Note: the PDK is modified. The flow below ran on ASAP7 with modified .lib files, in which the cells' delays, pin capacitances and power were randomly rescaled. The results are therefore not those of the original ASAP7. The other PDK files (.lef, .gds, wire RC) are unchanged.

[config.mk]
export PLATFORM = asap7
export DESIGN_NAME = inst_encoder
export DESIGN_NICKNAME = d
export VERILOG_FILES = /design/src/rtl/inst_pkg.sv /design/src/rtl/inst_fifo.sv /design/src/rtl/inst_encoder.sv
export SDC_FILE = /design/constraint.sdc
export NUM_CORES = 1
export LEC_CHECK = 0
export ABC_AREA = 0
export BUFFER_PORTS_ARGS = -buffer_cell BUFx2_ASAP7_75t_R
export CAP_MARGIN = 20
export CELL_PAD_IN_SITES_DETAIL_PLACEMENT = 0
export CELL_PAD_IN_SITES_GLOBAL_PLACEMENT = 1
export CORE_UTILIZATION = 47
export CORNER = WC
export DETAILED_ROUTE_END_ITERATION = 10
export GPL_TIMING_DRIVEN = 0
export PLACE_DENSITY = 0.89
export SLEW_MARGIN = 10
export SYNTH_ARGS = -nofsm -noshare
export SYNTH_HDL_FRONTEND = slang
export SYNTH_SLANG_ARGS = --single-unit
export WC_NLDM_LIB_FILES = /design/modified/asap7sc7p5t_AO_RVT_SS_nldm_211120.lib /design/modified/asap7sc7p5t_INVBUF_RVT_SS_nldm_220122.lib /design/modified/asap7sc7p5t_OA_RVT_SS_nldm_211120.lib /design/modified/asap7sc7p5t_SIMPLE_RVT_SS_nldm_211120.lib /design/modified/asap7sc7p5t_SEQ_RVT_SS_nldm_220123.lib
[constraint.sdc]
# times in ps, capacitances in fF
create_clock -name clk -period 1200 [get_ports clk]
set_clock_uncertainty 15 [all_clocks]
set_input_delay 120 -clock clk [delete_from_list [all_inputs] [get_ports clk]]
set_output_delay 120 -clock clk [all_outputs]
set_load 2 [all_outputs]
[src/rtl/inst_pkg.sv]
// Shared instruction field layout, format and loader state encodings.
// The decoder imports the same field constants so both sides agree on the word format.
package inst_pkg;

  localparam int OP_MSB        = 31;
  localparam int OP_LSB        = 25;
  localparam int RD_MSB        = 24;
  localparam int RD_LSB        = 20;
  localparam int RS1_MSB       = 19;
  localparam int RS1_LSB       = 15;
  localparam int RS2_MSB       = 14;
  localparam int RS2_LSB       = 10;
  localparam int OFFSET_MSB    = 14;
  localparam int OFFSET_LSB    = 0;
  localparam int OFFSET_LO_MSB = 9;
  localparam int OFFSET_LO_LSB = 0;

  typedef enum logic {FMT_R = 1'b0, FMT_M = 1'b1} fmt_e;

  typedef enum logic [1:0] {ST_IDLE = 2'd0, ST_RUN = 2'd1, ST_DONE = 2'd2} state_e;

  // R-format keeps rs2 and the low offset bits; M-format spends rs2's slot on a wider offset.
  function automatic logic [31:0] pack_inst(input fmt_e fmt, input logic [6:0] op,
                                            input logic [4:0] rd, input logic [4:0] rs1,
                                            input logic [4:0] rs2, input logic [14:0] offset);
    logic [31:0] w;
    w = '0;
    w[OP_MSB:OP_LSB]   = op;
    w[RD_MSB:RD_LSB]   = rd;
    w[RS1_MSB:RS1_LSB] = rs1;
    if (fmt == FMT_M) begin
      w[OFFSET_MSB:OFFSET_LSB] = offset;
    end else begin
      w[RS2_MSB:RS2_LSB]             = rs2;
      w[OFFSET_LO_MSB:OFFSET_LO_LSB] = offset[OFFSET_LO_MSB:OFFSET_LO_LSB];
    end
    return w;
  endfunction

endpackage

[src/rtl/inst_fifo.sv]
// Synchronous FIFO of packed instruction words; storage clears on reset so the
// head reads zero when empty.
module inst_fifo #(
  parameter int DEPTH = 4,
  parameter int W     = 32
) (
  input  logic                     clk,
  input  logic                     rst,
  input  logic                     push,
  input  logic                     pop,
  input  logic [W-1:0]             din,
  output logic [W-1:0]             dout,
  output logic                     full,
  output logic                     empty,
  output logic [$clog2(DEPTH):0]   cnt
);

  localparam int PTR_W = $clog2(DEPTH);
  localparam int CNT_W = PTR_W + 1;
  localparam logic [CNT_W-1:0] FULL_CNT = CNT_W'(DEPTH);

  logic [W-1:0]     mem_q [DEPTH];
  logic [W-1:0]     mem_d [DEPTH];
  logic [PTR_W:0]   wr_ptr_q, wr_ptr_d;
  logic [PTR_W:0]   rd_ptr_q, rd_ptr_d;

  // Pointers carry one extra wrap bit so full and empty are distinguishable.
  assign cnt   = wr_ptr_q - rd_ptr_q;
  assign full  = (cnt == FULL_CNT);
  assign empty = (cnt == '0);
  assign dout  = mem_q[rd_ptr_q[PTR_W-1:0]];

  always_comb begin
    mem_d    = mem_q;
    wr_ptr_d = wr_ptr_q;
    rd_ptr_d = rd_ptr_q;
    if (push && !full) begin
      mem_d[wr_ptr_q[PTR_W-1:0]] = din;
      wr_ptr_d = wr_ptr_q + 1'b1;
    end
    if (pop && !empty) begin
      rd_ptr_d = rd_ptr_q + 1'b1;
    end
  end

  always_ff @(posedge clk) begin
    if (rst) begin
      for (int i = 0; i < DEPTH; i++) mem_q[i] <= '0;
      wr_ptr_q <= '0;
      rd_ptr_q <= '0;
    end else begin
      mem_q    <= mem_d;
      wr_ptr_q <= wr_ptr_d;
      rd_ptr_q <= rd_ptr_d;
    end
  end

endmodule

[src/rtl/inst_encoder.sv]
// Instruction encoder / program loader: packs field tuples, buffers them and writes
// them to instruction memory at consecutive addresses from a captured base.
module inst_encoder
  import inst_pkg::*;
#(
  parameter int ADDR_W = 8,
  parameter int DEPTH  = 4
) (
  input  logic              clk,
  input  logic              rst,
  input  logic              start,
  input  logic [ADDR_W-1:0] base_addr,
  input  logic              in_valid,
  output logic              in_ready,
  input  logic              in_fmt,
  input  logic [6:0]        in_op,
  input  logic [4:0]        in_rd,
  input  logic [4:0]        in_rs1,
  input  logic [4:0]        in_rs2,
  input  logic [14:0]       in_offset,
  input  logic              in_last,
  output logic              mem_we,
  output logic [ADDR_W-1:0] mem_addr,
  output logic [31:0]       mem_wdata,
  input  logic              mem_ready,
  output logic              busy,
  output logic              done,
  output logic [ADDR_W:0]   count,
  output logic              wrap_err
);

  localparam int CNT_W = $clog2(DEPTH) + 1;

  state_e            state_q, state_d;
  logic [ADDR_W-1:0] addr_q, addr_d;
  logic [ADDR_W:0]   count_q, count_d;
  logic              wrap_err_q, wrap_err_d;
  logic              last_seen_q, last_seen_d;

  logic              push, pop, fifo_full, fifo_empty, drained;
  logic [CNT_W-1:0]  fifo_cnt;
  logic [31:0]       packed_word, fifo_head;

  assign packed_word = pack_inst(fmt_e'(in_fmt), in_op, in_rd, in_rs1, in_rs2, in_offset);

  assign in_ready  = (state_q == ST_RUN) && !fifo_full && !last_seen_q;
  assign push      = in_valid && in_ready;
  assign mem_we    = (state_q == ST_RUN) && !fifo_empty;
  assign pop       = mem_we && mem_ready;
  assign mem_addr  = addr_q;
  assign mem_wdata = fifo_head;
  assign busy      = (state_q == ST_RUN);
  assign done      = (state_q == ST_DONE);
  assign count     = count_q;
  assign wrap_err  = wrap_err_q;

  // Look ahead at the post-pop occupancy so DONE follows the final write directly.
  assign drained = fifo_empty || ((fifo_cnt == CNT_W'(1)) && pop);

  inst_fifo #(.DEPTH(DEPTH), .W(32)) u_fifo (
    .clk   (clk),
    .rst   (rst),
    .push  (push),
    .pop   (pop),
    .din   (packed_word),
    .dout  (fifo_head),
    .full  (fifo_full),
    .empty (fifo_empty),
    .cnt   (fifo_cnt)
  );

  always_comb begin
    state_d     = state_q;
    addr_d      = addr_q;
    count_d     = count_q;
    wrap_err_d  = wrap_err_q;
    last_seen_d = last_seen_q;
    case (state_q)
      ST_IDLE: begin
        if (start) begin
          state_d     = ST_RUN;
          addr_d      = base_addr;
          count_d     = '0;
          wrap_err_d  = 1'b0;
          last_seen_d = 1'b0;
        end
      end
      ST_RUN: begin
        if (push && in_last) last_seen_d = 1'b1;
        if (pop) begin
          addr_d  = addr_q + 1'b1;
          count_d = count_q + 1'b1;
          if (&addr_q) wrap_err_d = 1'b1;
        end
        if (last_seen_q && drained) state_d = ST_DONE;
      end
      default: state_d = ST_IDLE;
    endcase
  end

  always_ff @(posedge clk) begin
    if (rst) begin
      state_q     <= ST_IDLE;
      addr_q      <= '0;
      count_q     <= '0;
      wrap_err_q  <= 1'b0;
      last_seen_q <= 1'b0;
    end else begin
      state_q     <= state_d;
      addr_q      <= addr_d;
      count_q     <= count_d;
      wrap_err_q  <= wrap_err_d;
      last_seen_q <= last_seen_d;
    end
  end

endmodule

[asap7_excerpts/config.mk]
# Some lines of asap7/config.mk
# A value set with ?= is a default, which the design's own settings replace.
export DONT_USE_CELLS          = *x1p*_ASAP7* *xp*_ASAP7*
export DONT_USE_CELLS          += SDF* ICG*
export MIN_ROUTING_LAYER       ?= M2
export MIN_CLK_ROUTING_LAYER   ?= M4
export MAX_ROUTING_LAYER       ?= M7
[asap7_excerpts/tech.lef]
# Some lines of asap7/lef/asap7_tech_1x_201209.lef
LAYER M2
  TYPE ROUTING ;
  DIRECTION HORIZONTAL ;
  WIDTH 0.018 ;
  PITCH 0.045 0.036 ;
END M2
LAYER M3
  TYPE ROUTING ;
  DIRECTION VERTICAL ;
  PITCH 0.036 ;
  WIDTH 0.018 ;
END M3
LAYER M4
  TYPE ROUTING ;
  DIRECTION HORIZONTAL ;
  PITCH 0.048 ;
  WIDTH 0.024 ;
END M4
LAYER M5
  TYPE ROUTING ;
  DIRECTION VERTICAL ;
  PITCH 0.048 ;
  WIDTH 0.024 ;
END M5
LAYER M6
  TYPE ROUTING ;
  DIRECTION HORIZONTAL ;
  PITCH 0.064 ;
  WIDTH 0.032 ;
END M6
LAYER M7
  TYPE ROUTING ;
  DIRECTION VERTICAL ;
  PITCH 0.064 ;
  WIDTH 0.032 ;
  TYPE ROUTING ;
  DIRECTION VERTICAL ;
END M7
# Some lines of asap7/lef/asap7sc7p5t_28_R_1x_220121a.lef
SITE asap7sc7p5t
  CLASS CORE ;
  SIZE 0.054 BY 0.270 ;
END asap7sc7p5t
[asap7_excerpts/setRC.tcl]
# Some lines of asap7/setRC.tcl
# Resistance in kohm and capacitance in fF, per um of wire. Final timing uses extracted values instead.
set_layer_rc -layer M2 -resistance 4.62311E-02 -capacitance 1.84542E-01
set_layer_rc -layer M3 -resistance 3.63251E-02 -capacitance 1.53955E-01
set_layer_rc -layer M4 -resistance 2.03083E-02 -capacitance 1.89434E-01
set_layer_rc -layer M5 -resistance 1.93005E-02 -capacitance 1.71593E-01
set_layer_rc -layer M6 -resistance 1.18619E-02 -capacitance 1.76146E-01
set_layer_rc -layer M7 -resistance 1.25311E-02 -capacitance 1.47030E-01
set_wire_rc -signal -resistance 3.23151E-02 -capacitance 1.73323E-01
set_wire_rc -clock -resistance 5.13971E-02 -capacitance 1.44549E-01
[asap7_excerpts/modified/cells.lib]
/* modified .lib (not the original values) */
/* An excerpt, not the whole library; the values are the modified ones that the flow read. Cells:
   for some kinds of gate, the type with the most total area after synthesis of the first run. It
   also covers part of the worst setup path after layout of the first run. Delay tables are given
   for some arcs of that path, cut to the rows and columns near its slews and loads. Where several
   tables fit an arc's edges, the slowest sets its delay; tables that set no delay on this path are
   left out. The other tables are samples, cut to their first index points. Units and nominal
   conditions, the same in each file, are given once. Everything else is left out. */
/* /design/modified/asap7sc7p5t_AO_RVT_SS_nldm_211120.lib (modified) */
library (asap7sc7p5t_AO_RVT_SS_nldm_211120) {
  delay_model : table_lookup;
  capacitive_load_unit (1,ff);
  leakage_power_unit : "1pW";
  time_unit : "1ps";
  voltage_unit : "1V";
  nom_voltage : 0.63;
  lu_table_template (delay_template_7x7_x1) {
    variable_1 : input_net_transition;
    variable_2 : total_output_net_capacitance;
  }
  cell (AO211x2_ASAP7_75t_R) {
    area : 0.23328;
    pin (Y) {
      direction : output;
      function : "(A1 * A2) + (B) + (C)";
      timing () {
        related_pin : "A1";
        timing_sense : positive_unate;
        timing_type : combinational;
        cell_fall (delay_template_7x7_x1) {
          index_1 ("20, 40, 80");
          index_2 ("2.88, 5.76");
          values ( \
            "80.907, 96.5154", \
            "87.3989, 102.959", \
            "96.5937, 112.761" \
          );
        }
      }
    }
    pin (A1) {
      direction : input;
      capacitance : 0.877286;
    }
    pin (A2) {
      direction : input;
      capacitance : 0.825737;
    }
    pin (B) {
      direction : input;
      capacitance : 0.798722;
    }
    pin (C) {
      direction : input;
      capacitance : 0.840038;
    }
  }
  cell (AO21x1_ASAP7_75t_R) {
    area : 0.08748;
    leakage_power () {
      value : 2042.33;
    }
    pin (Y) {
      direction : output;
      function : "(A1 * A2) + (B)";
    }
    pin (A1) {
      direction : input;
      capacitance : 0.535086;
    }
    pin (A2) {
      direction : input;
      capacitance : 0.549382;
    }
    pin (B) {
      direction : input;
      capacitance : 0.550307;
    }
  }
}
/* /design/modified/asap7sc7p5t_INVBUF_RVT_SS_nldm_220122.lib (modified) */
library (asap7sc7p5t_INVBUF_RVT_SS_nldm_211120) {
  lu_table_template (delay_template_7x7_x1) {
    variable_1 : input_net_transition;
    variable_2 : total_output_net_capacitance;
  }
  cell (BUFx3_ASAP7_75t_R) {
    area : 0.08748;
    leakage_power () {
      value : 5685.99;
    }
    pin (Y) {
      direction : output;
      function : "A";
      timing () {
        related_pin : "A";
        timing_sense : positive_unate;
        timing_type : combinational;
        cell_rise (delay_template_7x7_x1) {
          index_1 ("10, 20, 40");
          index_2 ("1.44, 2.88, 5.76");
          values ( \
            "26.4248, 30.6724, 38.248", \
            "30.6717, 34.8911, 42.4562", \
            "38.2489, 42.5169, 50.048" \
          );
        }
      }
    }
    pin (A) {
      direction : input;
      capacitance : 0.434903;
    }
  }
  cell (INVx1_ASAP7_75t_R) {
    area : 0.04374;
    leakage_power () {
      value : 975.878;
    }
    pin (Y) {
      direction : output;
      function : "!A";
      timing () {
        related_pin : "A";
        timing_sense : negative_unate;
        timing_type : combinational;
        cell_rise (delay_template_7x7_x1) {
          index_1 ("20, 40");
          index_2 ("1.44, 2.88, 5.76, 11.52");
          values ( \
            "25.6369, 37.524, 61.0604, 108.142", \
            "34.3375, 47.2394, 70.8439, 117.782" \
          );
        }
      }
    }
    pin (A) {
      direction : input;
      capacitance : 0.422499;
    }
  }
}
/* /design/modified/asap7sc7p5t_OA_RVT_SS_nldm_211120.lib (modified) */
library (asap7sc7p5t_OA_RVT_SS_nldm_211120) {
  lu_table_template (delay_template_7x7_x1) {
    variable_1 : input_net_transition;
    variable_2 : total_output_net_capacitance;
  }
  power_lut_template (power_template_7x7_x1) {
    variable_1 : input_transition_time;
    variable_2 : total_output_net_capacitance;
  }
  cell (OA211x2_ASAP7_75t_R) {
    area : 0.11664;
    leakage_power () {
      value : 3277.29;
    }
    pin (Y) {
      direction : output;
      function : "(A1 * B * C) + (A2 * B * C)";
      timing () {
        related_pin : "B";
        timing_sense : positive_unate;
        timing_type : combinational;
        when : "(A1 * !A2 * C)";
        cell_rise (delay_template_7x7_x1) {
          index_1 ("10, 20, 40");
          index_2 ("1.44, 2.88, 5.76");
          values ( \
            "51.1289, 59.4124, 73.2988", \
            "54.4849, 62.76, 76.6403", \
            "61.0678, 69.3174, 83.1855" \
          );
        }
      }
      internal_power () {
        related_pin : "C";
        when : "(!A1 * A2 * B)";
        rise_power (power_template_7x7_x1) {
          index_1 ("5, 10, 20");
          index_2 ("1.44, 2.88, 5.76");
          values ( \
            "0.252357, 0.25897, 0.268373", \
            "0.25117, 0.257803, 0.267293", \
            "0.249081, 0.25624, 0.265597" \
          );
        }
      }
    }
    pin (A1) {
      direction : input;
      capacitance : 0.466094;
    }
    pin (A2) {
      direction : input;
      capacitance : 0.495845;
    }
    pin (B) {
      direction : input;
      capacitance : 0.37589;
    }
    pin (C) {
      direction : input;
      capacitance : 0.386411;
    }
  }
}
/* /design/modified/asap7sc7p5t_SIMPLE_RVT_SS_nldm_211120.lib (modified) */
library (asap7sc7p5t_SIMPLE_RVT_SS_nldm_211120) {
  lu_table_template (delay_template_7x7_x1) {
    variable_1 : input_net_transition;
    variable_2 : total_output_net_capacitance;
  }
  power_lut_template (power_template_7x7_x1) {
    variable_1 : input_transition_time;
    variable_2 : total_output_net_capacitance;
  }
  cell (AND2x2_ASAP7_75t_R) {
    area : 0.08748;
    leakage_power () {
      value : 4110.4;
    }
    pin (Y) {
      direction : output;
      function : "(A * B)";
      timing () {
        related_pin : "A";
        timing_sense : positive_unate;
        timing_type : combinational;
        cell_rise (delay_template_7x7_x1) {
          index_1 ("5, 10");
          index_2 ("1.44, 2.88");
          values ( \
            "50.9969, 61.2223", \
            "53.5667, 63.7871" \
          );
        }
      }
    }
    pin (A) {
      direction : input;
      capacitance : 0.335622;
    }
    pin (B) {
      direction : input;
      capacitance : 0.367791;
    }
  }
  cell (FAx1_ASAP7_75t_R) {
    area : 0.20412;
    leakage_power () {
      value : 6409.18;
    }
    pin (CON) {
      direction : output;
      function : "(!A * !B) + (!A * !CI) + (!B * !CI)";
      timing () {
        related_pin : "CI";
        timing_sense : negative_unate;
        timing_type : combinational;
        when : "(!A * B)";
        cell_rise (delay_template_7x7_x1) {
          index_1 ("10, 20, 40, 80");
          index_2 ("0.72, 1.44");
          values ( \
            "53.0511, 70.2763", \
            "57.9433, 75.1812", \
            "69.0678, 86.0483", \
            "88.6884, 108.858" \
          );
        }
      }
    }
    pin (SN) {
      direction : output;
      function : "(A * B * !CI) + (A * !B * CI) + (!A * B * CI) + (!A * !B * !CI)";
    }
    pin (A) {
      direction : input;
      capacitance : 1.14337;
    }
    pin (B) {
      direction : input;
      capacitance : 1.25104;
    }
    pin (CI) {
      direction : input;
      capacitance : 0.949348;
    }
  }
  cell (NAND2x1_ASAP7_75t_R) {
    area : 0.08748;
    leakage_power () {
      value : 1529.85;
    }
    pin (Y) {
      direction : output;
      function : "(!A) + (!B)";
      timing () {
        related_pin : "B";
        timing_sense : negative_unate;
        timing_type : combinational;
        cell_rise (delay_template_7x7_x1) {
          index_1 ("10, 20, 40");
          index_2 ("0.72, 1.44, 2.88");
          values ( \
            "16.0553, 21.7503, 32.6173", \
            "20.1802, 25.6677, 36.6469", \
            "26.5713, 33.7959, 45.1059" \
          );
        }
      }
      internal_power () {
        related_pin : "B";
        rise_power (power_template_7x7_x1) {
          index_1 ("5, 10, 20");
          index_2 ("0.72, 1.44, 2.88");
          values ( \
            "0.164124, 0.169258, 0.172992", \
            "0.157384, 0.163811, 0.168263", \
            "0.152149, 0.155616, 0.162107" \
          );
        }
      }
    }
    pin (A) {
      direction : input;
      capacitance : 0.934148;
    }
    pin (B) {
      direction : input;
      capacitance : 0.933688;
    }
  }
  cell (NOR2x1_ASAP7_75t_R) {
    area : 0.08748;
    leakage_power () {
      value : 3002.62;
    }
    pin (Y) {
      direction : output;
      function : "(!A * !B)";
      timing () {
        related_pin : "A";
        timing_sense : negative_unate;
        timing_type : combinational;
        cell_rise (delay_template_7x7_x1) {
          index_1 ("5, 10, 20");
          index_2 ("0.72, 1.44");
          values ( \
            "22.1721, 29.5657", \
            "24.7671, 32.2156", \
            "29.2595, 36.7637" \
          );
        }
      }
    }
    pin (A) {
      direction : input;
      capacitance : 0.874391;
    }
    pin (B) {
      direction : input;
      capacitance : 0.888758;
    }
  }
  cell (OR3x1_ASAP7_75t_R) {
    area : 0.08748;
    leakage_power () {
      value : 2295.32;
    }
    pin (Y) {
      direction : output;
      function : "(A) + (B) + (C)";
      timing () {
        related_pin : "C";
        timing_sense : positive_unate;
        timing_type : combinational;
        cell_fall (delay_template_7x7_x1) {
          index_1 ("40, 80, 160");
          index_2 ("0.72, 1.44");
          values ( \
            "83.9353, 93.1995", \
            "93.8475, 103.474", \
            "107.445, 117.733" \
          );
        }
      }
    }
    pin (A) {
      direction : input;
      capacitance : 0.472294;
    }
    pin (B) {
      direction : input;
      capacitance : 0.439377;
    }
    pin (C) {
      direction : input;
      capacitance : 0.439825;
    }
  }
  cell (XNOR2x2_ASAP7_75t_R) {
    area : 0.16038;
    leakage_power () {
      value : 4329.55;
    }
    pin (Y) {
      direction : output;
      function : "(A * B) + (!A * !B)";
      timing () {
        related_pin : "B";
        timing_sense : positive_unate;
        timing_type : combinational;
        when : "A";
        cell_rise (delay_template_7x7_x1) {
          index_1 ("40, 80, 160");
          index_2 ("1.44, 2.88");
          values ( \
            "53.0769, 60.2143", \
            "66.4046, 73.7045", \
            "84.7138, 92.3704" \
          );
        }
      }
    }
    pin (A) {
      direction : input;
      capacitance : 0.884147;
    }
    pin (B) {
      direction : input;
      capacitance : 0.841615;
    }
  }
}
/* /design/modified/asap7sc7p5t_SEQ_RVT_SS_nldm_220123.lib (modified) */
library (asap7sc7p5t_SEQ_RVT_SS_nldm_220123) {
  lu_table_template (delay_template_7x7) {
    variable_1 : input_net_transition;
    variable_2 : total_output_net_capacitance;
  }
  power_lut_template (passive_power_template_7x1) {
    variable_1 : input_transition_time;
  }
  cell (DFFHQNx1_ASAP7_75t_R) {
    area : 0.2916;
    leakage_power () {
      value : 3935.3;
    }
    pin (QN) {
      direction : output;
      function : "IQN";
      timing () {
        related_pin : "CLK";
        timing_sense : non_unate;
        timing_type : rising_edge;
        cell_fall (delay_template_7x7) {
          index_1 ("10, 20, 40");
          index_2 ("0.72, 1.44");
          values ( \
            "108.965, 121.753", \
            "114.538, 127.326", \
            "125.058, 137.84" \
          );
        }
      }
    }
    pin (CLK) {
      direction : input;
      capacitance : 0.334978;
      internal_power () {
        when : "(!D * !QN)";
        fall_power (passive_power_template_7x1) {
          index_1 ("5, 10");
          values ( \
            "0.699518, 0.696258" \
          );
        }
      }
    }
    pin (D) {
      direction : input;
      capacitance : 0.393545;
    }
    ff (IQN,IQNN) {
      clocked_on : "CLK";
      next_state : "!D";
    }
  }
}
(results with the modified .lib)
* Yosys cells after proc, flatten, opt, wreduce, memory -nomap -nowiden
Cells that the tools add are included.
** Word-level totals
- Word-level logic and storage cells :: 75
- Register bits after elaboration :: 155
- Input bits :: 52
** Operators by class
- Reductions and logical operators :: 23
- Multiplexer cells :: 22
- $add $sub $neg :: 5
- Order comparisons :: 3
- Bitwise operators :: 2
- Equality and inequality tests :: 9
** Operator list (count)
- $bwmux 128 :: 1
- $mux 32 :: 3
- $bmux 32 s2 :: 1
- $demux 32 s2 :: 1
- $mux 9 :: 2
- $pmux 9 s2 :: 1
- $mux 8 :: 2
- $pmux 8 s2 :: 1
- $mux 15 :: 1
- $logic_and 1x1->1 :: 11
- $add 9x1->9 const B :: 1
- $add 8x1->8 const B :: 1
- $ne 2x1->1 const B :: 4
- $reduce_and 8->1 :: 1
- $add 3x1->3 const B :: 2
- $ge 3x3->1 const B :: 2
- $not 2->3 :: 2
- $reduce_and 3->1 :: 2
- $mux 1 :: 4
- $mux 2 :: 2
- $pmux 1 s2 :: 2
- $pmux 2 s2 :: 1
- $reduce_and 4->1 :: 1
- $eq 3x1->1 const B :: 1
- 12 further kinds :: 14

* Logic depth before layout (Yosys ltp)
Gate-level depths: netlist of the first run.
- Word-level depth :: 10
- Mapped depth :: 15
- Gate-level depth less buffers :: 9

* By module
From an unflattened synthesis of the first run, not the netlist that was laid out.
** Unflattened totals
- Cell total of the unflattened synthesis :: 936
- Area, all modules :: 127.094 um^2
** Modules (own cells, without submodules)
- inst_fifo :: instances 1, area an instance 108.213 um^2, cells an instance 764
- inst_encoder :: instances 1, area an instance 18.881 um^2, cells an instance 172

* Least setup slack after synthesis of the first run
No wires, ideal clock.
- Kind :: register to register
- Start :: reg u_fifo.rd_ptr_q[0]
- End :: reg u_fifo.mem_q[24] (netlist bit)
- Path buffers :: 6
- Library setup time :: 42.3 ps
- Cell stages (with the launch flop) :: 16
- Required time :: 1142.7 ps
- Clock period less this slack :: 929.5 ps
- Path slack :: 270.5 ps
- Data arrival time :: 872.2 ps
- Cell sequence :: DFFHQNx1 > BUFx6f > INVx1 > BUFx2 > NAND2x1 > FAx1 > XNOR2x2 > XNOR2x2 > AO211x2 > OR3x1 > BUFx3 > BUFx12f > BUFx12f > NAND2x1 > OA211x2 > BUFx3
** Between the ends
- Cells in the longest elaborated chain, start to end :: 7
** Ends and longest elaborated chain
- start, declared :: RTL line inst_fifo.sv:25 : logic [PTR_W:0] rd_ptr_q, rd_ptr_d;
- start signal, assigned :: RTL line inst_fifo.sv:54 : rd_ptr_q <= rd_ptr_d;
- $sub 3x3->3 * :: RTL line inst_fifo.sv:28 : assign cnt = wr_ptr_q - rd_ptr_q;
- $eq 3x3->1 * :: RTL line inst_fifo.sv:29 : assign full = (cnt == FULL_CNT);
- $logic_not 1->1 * :: RTL line inst_fifo.sv:37, inst_encoder.sv:46
- $logic_and 1x1->1 (2 in a row) :: RTL line inst_encoder.sv:46 : assign in_ready = (state_q == ST_RUN) && !fifo_full && !last_seen_q;
- $logic_and 1x1->1 :: RTL line inst_encoder.sv:47 : assign push = in_valid && in_ready;
- $logic_and 1x1->1 * :: RTL line inst_fifo.sv:37 : if (push && !full) begin
- end signal, assigned :: RTL line inst_fifo.sv:52 : mem_q <= mem_d;
- end, declared :: RTL line inst_fifo.sv:22 : logic [W-1:0] mem_q [DEPTH];
Mark *: on every way between the ends. The rest lies on a longest branch, timed or not.
A chain may end at the register's enable or synchronous reset.

* Worst setup path in the final report of the first run
Ends and elaborated chain as after synthesis.

* Use of the excerpt's cells after synthesis of the first run
** Instances and area
- DFFHQNx1 :: count 155, total area 45.198 um^2
- OA211x2 :: count 161, total area 18.779 um^2
- NAND2x1 :: count 172, total area 15.047 um^2
- BUFx3 :: count 131, total area 11.460 um^2
- AO21x1 :: count 71, total area 6.211 um^2
- INVx1 :: count 96, total area 4.199 um^2
- NOR2x1 :: count 38, total area 3.324 um^2
- OR3x1 :: count 15, total area 1.312 um^2
- AND2x2 :: count 14, total area 1.225 um^2
- XNOR2x2 :: count 5, total area 0.802 um^2
- AO211x2 :: count 2, total area 0.467 um^2
- FAx1 :: count 1, total area 0.204 um^2
- types not in the excerpt (14) :: count 142, total area 14.332 um^2
- all cells :: count 1003, total area 122.559 um^2

* Cell delays on the worst setup path of the routed design of the first run
Loads are pin plus wire capacitance. Wire resistance can move a delay away from a plain table lookup.
** Start of the path
- Kind :: register to register
- Clock arrival at the launching flip-flop :: 127.9 ps
** Arcs
- DFFHQNx1 :: timing arc CLK->QN, edge in and out rise->fall, wire delay to the input 0.0 ps, input slew 25.9 ps, load capacitance 0.84 fF, arc delay 119.7 ps
- BUFx6f :: timing arc A->Y, edge in and out fall->fall, wire delay to the input 0.0 ps, input slew 48.5 ps, load capacitance 9.24 fF, arc delay 49.9 ps
- INVx1 :: timing arc A->Y, edge in and out fall->rise, wire delay to the input 1.4 ps, input slew 28.6 ps, load capacitance 4.46 fF, arc delay 54.3 ps
- BUFx2 :: timing arc A->Y, edge in and out rise->rise, wire delay to the input 0.6 ps, input slew 90.9 ps, load capacitance 7.47 fF, arc delay 78.3 ps
- NAND2x1 :: timing arc B->Y, edge in and out rise->fall, wire delay to the input 0.7 ps, input slew 70.0 ps, load capacitance 0.98 fF, arc delay 27.2 ps
- FAx1 :: timing arc CI->CON, edge in and out fall->rise, wire delay to the input 0.1 ps, input slew 30.6 ps, load capacitance 0.87 fF, arc delay 67.4 ps
- XNOR2x2 :: timing arc B->Y, edge in and out rise->rise, wire delay to the input 0.0 ps, input slew 116.3 ps, load capacitance 1.03 fF, arc delay 72.6 ps
- XNOR2x2 :: timing arc B->Y, edge in and out rise->fall, wire delay to the input 0.1 ps, input slew 24.1 ps, load capacitance 5.43 fF, arc delay 85.3 ps
- AO211x2 :: timing arc A1->Y, edge in and out fall->fall, wire delay to the input 0.5 ps, input slew 48.7 ps, load capacitance 5.39 fF, arc delay 102.7 ps
- OR3x1 :: timing arc C->Y, edge in and out fall->fall, wire delay to the input 0.8 ps, input slew 69.1 ps, load capacitance 0.78 fF, arc delay 91.9 ps
- BUFx3 :: timing arc A->Y, edge in and out fall->fall, wire delay to the input 0.1 ps, input slew 33.8 ps, load capacitance 2.72 fF, arc delay 42.7 ps
- BUFx12f :: timing arc A->Y, edge in and out fall->fall, wire delay to the input 0.2 ps, input slew 19.3 ps, load capacitance 15.05 fF, arc delay 37.7 ps
- BUFx12f :: timing arc A->Y, edge in and out fall->fall, wire delay to the input 2.6 ps, input slew 26.2 ps, load capacitance 10.51 fF, arc delay 38.0 ps
- NAND2x1 :: timing arc B->Y, edge in and out fall->rise, wire delay to the input 1.6 ps, input slew 21.1 ps, load capacitance 0.67 fF, arc delay 20.2 ps
- OA211x2 :: timing arc B->Y, edge in and out rise->rise, wire delay to the input 0.1 ps, input slew 36.8 ps, load capacitance 0.64 fF, arc delay 55.4 ps
- BUFx3 :: timing arc A->Y, edge in and out rise->rise, wire delay to the input 0.1 ps, input slew 22.1 ps, load capacitance 0.45 fF, arc delay 28.5 ps
** At the end point
- Data arrival time :: 1108.5 ps
- Required time :: 1286.0 ps
- Path slack :: 177.5 ps

(results with the modified .lib)
==> results of run 1 <==
-- per-layer routing --
| layer | track usage | vias to the layer above | routed length, um |
|---|---|---|---|
| M1 | - | 3434 | - |
| M2 | 0.2381 | 4774 | 1075 |
| M3 | 0.1935 | 446 | 1252 |
| M7 | 0 | - | 0 |
| M6 | 0 | 0 | 0 |
| M5 | 0.01911 | 0 | 64 |
| M4 | 0.02628 | 86 | 230 |
-- flip-flops by register name (all words and copies together), names as in the netlist --
signal           cells
last_seen_q          1
count                9
mem_addr             8
u_fifo.wr_ptr_q      3
state_q              2
wrap_err             1
u_fifo.mem_q       128
u_fifo.rd_ptr_q      3
-- final cells by class --
class,instances,area [um^2]
inverter,96,4.199
sequential,155,45.20
timing repair buffer,104,7.582
clock buffer,27,5.628
tap,118,3.441
clock inverter,4,0.4082
fill,1431,116.7
multi-input combinational,540,54.05
buffer,212,19.11
-- power by group through the flow --
stage / clock network, uW / logic [uW] / registers, uW
2_1_floorplan: 0 / 31.8 / 204
3_3_place_gp: 0 / 43.1 / 204
3_5_place_dp: 0 / 43.2 / 204
4_1_cts: 157 / 43.3 / 197
5_1_grt: 161 / 44.9 / 197
6_report: 157 / 43.2 / 197
-- placed cells by master (no fill, tap or decap), types with 3 or more instances in the layout --
master	netlist	routed
AND2x2	14	14
AND3x1	12	12
AO21x1	71	71
AO32x1	8	8
AOI21x1	10	10
BUFx10	0	19
BUFx12f	5	5
BUFx2	65	172
BUFx24	0	3
BUFx3	131	131
BUFx6f	11	11
DFFHQNx1	155	155
INVx1	96	96
NAND2x1	172	172
NOR2x1	38	38
OA211x2	161	161
OA21x2	11	11
OAI21x1	8	8
OR2x2	4	4
OR3x1	15	15
XNOR2x2	5	5
-- stage by stage --
stage	cells	total power (uW)	setup WS, ps
floorplan	1003	235.4	270.5
global placement	1225	246.9	177.0
detailed placement	1225	247.0	174.4
CTS	1256	398.1	174.4
global route	1256	403.4	138.6
finish	1256	397.3	177.5
-- worst min path at each step --
stage                                   from                 end  depth (start not counted)
after floorplan           u_fifo.wr_ptr_q[0]  u_fifo.wr_ptr_q[0]                          2
after global placement              wrap_err            wrap_err                          2
after detailed placement            wrap_err            wrap_err                          2
after CTS                                rst          state_q[0]                          2
after global routing                     rst            count[0]                          2
final                                    rst          state_q[0]                          2
-- cells by family after synthesis --
logic type | count (synthesis) | share of synthesized area
flip-flops | 155 | 0.3688
buffers and inverters | 308 | 0.1902
AO/OA/AOI/OAI | 272 | 0.2424
XOR/XNOR | 9 | 0.01202
AND/OR/NAND/NOR | 258 | 0.1849
adder cells (fa/ha/maj) | 1 | 0.001665
==> results.py, run 1 <==
metrics = {
    "outcome": {
        "status": "finished clean",
    },
    "worst_setup_path": {
        "arrival_ps": 1109,
        "crit_slowest_cell": "DFFHQNx1",
        "cp.depth": 15,
        "rrSetupSlack_ps": 177,
        "critPathCaptureType": "flip-flop",
        "critical-path-top-delay-family": "buffers and inverters",
        "reg2regPathDepth": 15,
        "r2r_start": "u_fifo.rd_ptr_q[0]",
        "r2r-end": "u_fifo.mem_q[24]",
        "path_cells": "BUFx6f, INVx1, BUFx2, NAND2x1, FAx1, XNOR2x2, XNOR2x2, AO211x2, OR3x1, BUFx3, BUFx12f, BUFx12f, NAND2x1, OA211x2, BUFx3",
        "path_max_fanout": 10,
        "critPathMaxStageDelay_ps": 120,
        "critPathLaunchType": "flip-flop",
        "critPathKind": "flip-flop to flip-flop",
        "required_ps": 1286,
        "worst-path-buf-inv": 7,
        "crit_start": "u_fifo.rd_ptr_q[0]",
        "crit_path_end": "u_fifo.mem_q[24]",
    },
    "clocking": {
        "cts_root_buffer": "BUFx4",
        "cts_resized": 0,
        "cts_buffers": 17,
        "ctsHtreeMaxLevel": 4,
        "clk_pin_slew_ps": 26,
        "cts_hold_buf": 0,
        "postCtsSetupBuffers": 0,
        "clockBufferDepth": 2,
        "cts.sinks": 155,
        "clk_latency_ps": 128,
        "cts_tree": "built",
    },
    "yosys": {
        "ys_seq_elements": 155,
        "synth_top_cell_by_area": "DFFHQNx1",
        "synthTopCellsByArea": "DFFHQNx1 37%, OA211x2 15%, NAND2x1 12%",
        "syn-mean-instance-area_um2": 0.1222,
        "yosysMostFrequentCell": "NAND2x1",
        "yosysUniqueCellTypes": 26,
        "ys_seq_area_frac": 0.3688,
        "synthCells": 1003,
        "syn_nets": 1056,
        "ys_warn_count": 1,
        "synthFlopType": "DFFHQNx1",
        "mappedNetlistArea_um2": 122.6,
        "synth_top_cell_area_share": 0.3688,
        "synthTopCellsByCount": "172 x NAND2x1, 161 x OA211x2, 155 x DFFHQNx1, 131 x BUFx3, 96 x INVx1",
        "async_reset_ff_frac": 0,
    },
    "grt": {
        "grt-ovfl-total": 0,
        "grt_pass1_vias": 8012,
        "grt_usage": 0.09774,
        "grt_pass1_wl_um": 4036,
        "grt_start_max_net_pins": 17,
    },
    "sta": {
        "post-route-min-period_ps": 1023,
        "timing.fmax_ghz": 0.9780,
        "hold_slack_ps": 15.18,
        "worst_pin_slew_ps": 195.8,
        "relSlewSlack": 0.3883,
        "finalCritPeriodShare": 0.8521,
        "tns_ps": 0,
        "hold_viol": 0,
        "rsz0062_at_grt": "false",
        "slew_violations": 0,
        "setup_viol_count_final": 0,
    },
    "power": {
        "p_sw_uw": 56.06,
        "power.share.clock": 0.395,
        "irDropWorstVdd_v": 0.001497,
        "netSwitchingFraction": 0.1411,
        "powerDensity_nw_per_um2": 2846,
        "p_comb_frac": 0.109,
        "pwr-share-seq": 0.497,
        "leakagePower_uw": 3.767,
        "internal_power_uw": 337.5,
    },
    "detailed_routing": {
        "drcViolationCount": 0,
        "routed_wirelength_um": 2622,
        "wire_per_inst_um": 2.088,
        "drtIter0Drc": 221,
        "via_count": 8740,
        "vias_per_cell": 6.959,
        "ant_nets": 0,
        "drt_pre_antenna_iters": 4,
    },
    "floorplanning": {
        "ios": 106,
        "initial_utilization": 0.4781,
        "die_area_um2": 329.4,
        "row_count": 59,
        "fp.dieH_um": 18.15,
        "core_um2": 256.3,
        "die_w_um": 18.15,
    },
    "placed_design": {
        "gp_congestion": 0.5488,
        "place_area_um2": 133.6,
        "port_buffers": 104,
        "dp_hpwl_um": 1808,
    },
    "cells_and_area": {
        "post-route-util": 0.5446,
        "syn2layout_area_growth_pct": 13.92,
        "stdcell_area_um2": 139.6,
        "fin_nets": 1179,
        "layout-drive-gt1-share": 0.4815,
        "antenna_cells": 0,
    },
    "worst_hold_path": {
        "hold_path_class": "primary input to flip-flop",
    },
    "run": {
        "cap_viol_max_count": 0,
    },
}
(Power assumes the default switching activity.)
==> run 2, diff against run 1 <==
--- a/config.mk
+++ b/config.mk
@@ -13,7 +13,7 @@
 export CORE_UTILIZATION = 47
 export CORNER = WC
 export DETAILED_ROUTE_END_ITERATION = 10
-export GPL_TIMING_DRIVEN = 0
+export GPL_TIMING_DRIVEN = 1
 export PLACE_DENSITY = 0.89
 export SLEW_MARGIN = 10
 export SYNTH_ARGS = -nofsm -noshare
(results with the modified .lib)
==> run 2 against run 1 <==
Net effect:
- the run now ends with slew limit unresolved
- combinational power is 21% lower
- worst hold slack improved by 2.6 ps
- sequential share of layout area rose by 4.5 points
- non-clock buffer count down 201
- wire length decreased by 25%
- register-to-register slack gained 41 ps
- clock power shrank 7%
- count of clock-buffer cells in the layout is 5 lower
- global-route usage decreased by 2.4 points
- critical path type unchanged
- highest routed layer unchanged
==> results.py, run 2 (synthesized netlist as in run 1, its figures left out) <==
metrics = {
    "sta": {
        "relSlewSlack": -0.07568,
        "timing.fmax_ghz": 1.019,
        "setup_viol_count_final": 0,
        "post-route-min-period_ps": 981.6,
        "hold_viol": 0,
        "slew_violations": 58,
        "worst_pin_slew_ps": 344.2,
        "finalCritPeriodShare": 0.8180,
        "tns_ps": 0,
        "rsz0062_at_grt": "false",
    },
    "grt": {
        "grt_usage": 0.07363,
        "grt_pass1_vias": 6977,
        "grt-busiest-layer": "M2",
        "gr-usage-m3": 0.1457,
        "grt_pass1_wl_um": 3180,
        "grt_start_max_net_pins": 142,
        "grt-ovfl-total": 0,
        "use_m4": 0.02316,
        "use_m2": 0.1679,
    },
    "run": {
        "cap_viol_max_count": 0,
    },
    "cells_and_area": {
        "final_common_cell": "NAND2x1",
        "syn2layout_area_growth_pct": 0.01224,
        "layout-drive-gt1-share": 0.3753,
        "largest_reg_flops": 128,
        "regMostFlops": "u_fifo.mem_q",
        "post-route-util": 0.4782,
        "fin_nets": 978,
        "antenna_cells": 0,
        "fillers": 1302,
        "layout_common_cells": "172 x NAND2x1, 161 x OA211x2, 153 x DFFHQNx1, 106 x BUFx2, 94 x INVx1",
    },
    "clocking": {
        "cts_buffers": 17,
        "clk_latency_ps": 127,
        "cts_hold_buf": 0,
        "clk_pin_slew_ps": 24,
        "postCtsSetupBuffers": 0,
        "ctsHtreeMaxLevel": 4,
        "cts_root_buffer": "BUFx4",
        "clockBufferDepth": 2,
        "cts_tree": "built",
        "cts.sinks": 155,
        "cts_resized": 0,
    },
    "power": {
        "leakagePower_uw": 2.639,
        "powerDensity_nw_per_um2": 3081,
        "irDropWorstVdd_v": 0.001036,
    },
    "detailed_routing": {
        "drcViolationCount": 0,
        "via_count": 7515,
        "ant_nets": 0,
        "wire_per_inst_um": 1.863,
        "vias_per_cell": 7.116,
        "drtIter0Drc": 164,
        "drt_pre_antenna_iters": 3,
        "routed_wirelength_um": 1967,
    },
    "worst_setup_path": {
        "critPathLaunchType": "flip-flop",
        "critPathKind": "flip-flop to flip-flop",
        "path_max_fanout": 64,
        "required_ps": 1295,
        "arrival_ps": 1076,
        "critPathCaptureType": "flip-flop",
    },
    "placed_design": {
        "gp_congestion": 0.5175,
        "dp_hpwl_um": 1228,
        "port_buffers": 105,
    },
    "worst_hold_path": {
        "hold_path_class": "primary input to flip-flop",
    },
    "outcome": {
        "status": "finished, violations left",
        "violations": "slew limit",
    },
    "floorplanning": {
        "fp.dieH_um": 18.15,
        "core_um2": 256.3,
        "die_w_um": 18.15,
        "die_area_um2": 329.4,
        "row_count": 59,
        "initial_utilization": 0.4781,
        "ios": 106,
    },
}
==> run 2: changes by cell type in the layout (fill, tap and decap cells not counted), moves of 3 or more <==
cell     change
BUFx2       -66
INVx5        +3
BUFx3      -131
BUFx12f      -5
==> run 2: power breakdown <==
group          leakage [uW]  internal [uW]  switching [uW]  total, uW
clock network         0.225            105            40.1        146
logic                  1.92           18.7            13.5       34.1
registers             0.496            195            2.55        198
total                  2.64            319            56.1        378
==> run 2: worst max-delay path, stage by stage (launching register included) <==
cell      delay [ps]
DFFHQNx3         169
INVx2             26
BUFx6f            57
NAND2x1           27
FAx1              78
XNOR2x2           89
XNOR2x2           72
AO211x2          126
OR3x1             71
BUFx6f            83
NAND2x1           33
OA211x2           81
==> run 2: cell type report <==
type | count | area [um^2] | area share
clock buffers | 22 | 4.724 | 0.03854
multi-input cells | 540 | 54.05 | 0.4409
flip-flops and latches | 155 | 45.26 | 0.3692
inverters | 96 | 4.257 | 0.03473
clock inverters | 10 | 1.735 | 0.01415
repair buffers | 115 | 9.113 | 0.07434
well taps | 118 | 3.441 | 0.02807
==> run 2: through the flow <==
stage	power [uW]	std cells	instance area (um^2)	setup WS (ps)	hold WS (ps)
after floorplan	235.4	1003	122.6	270.5	133.2
after global placement	238.3	1024	116.1	246.0	130.9
after detailed placement	238.5	1024	116.1	240.7	129.6
after CTS	379.1	1056	122.6	235.8	12.79
after global routing	384.8	1056	122.6	196.9	8.342
final	377.6	1056	122.6	218.4	17.79
==> run 2: path summary, 6_finish.rpt <==
path | cells after the start | to | start | slack, ps
worst max-delay path | 11 | u_fifo.mem_q[65] | u_fifo.rd_ptr_q[0] | 218
worst min-delay path | 2 | state_q[0] | rst | 18
worst max register to register | 11 | u_fifo.mem_q[65] | u_fifo.rd_ptr_q[0] | 218
worst min register to register | 2 | wrap_err | wrap_err | 131
==> run 2: metal layers <==
layer  vias up  wire, um
M2        4047       787
M5           0        76
M6           0         0
M3         344       954
M1        3033         -
M4          91       148
M7           -         0
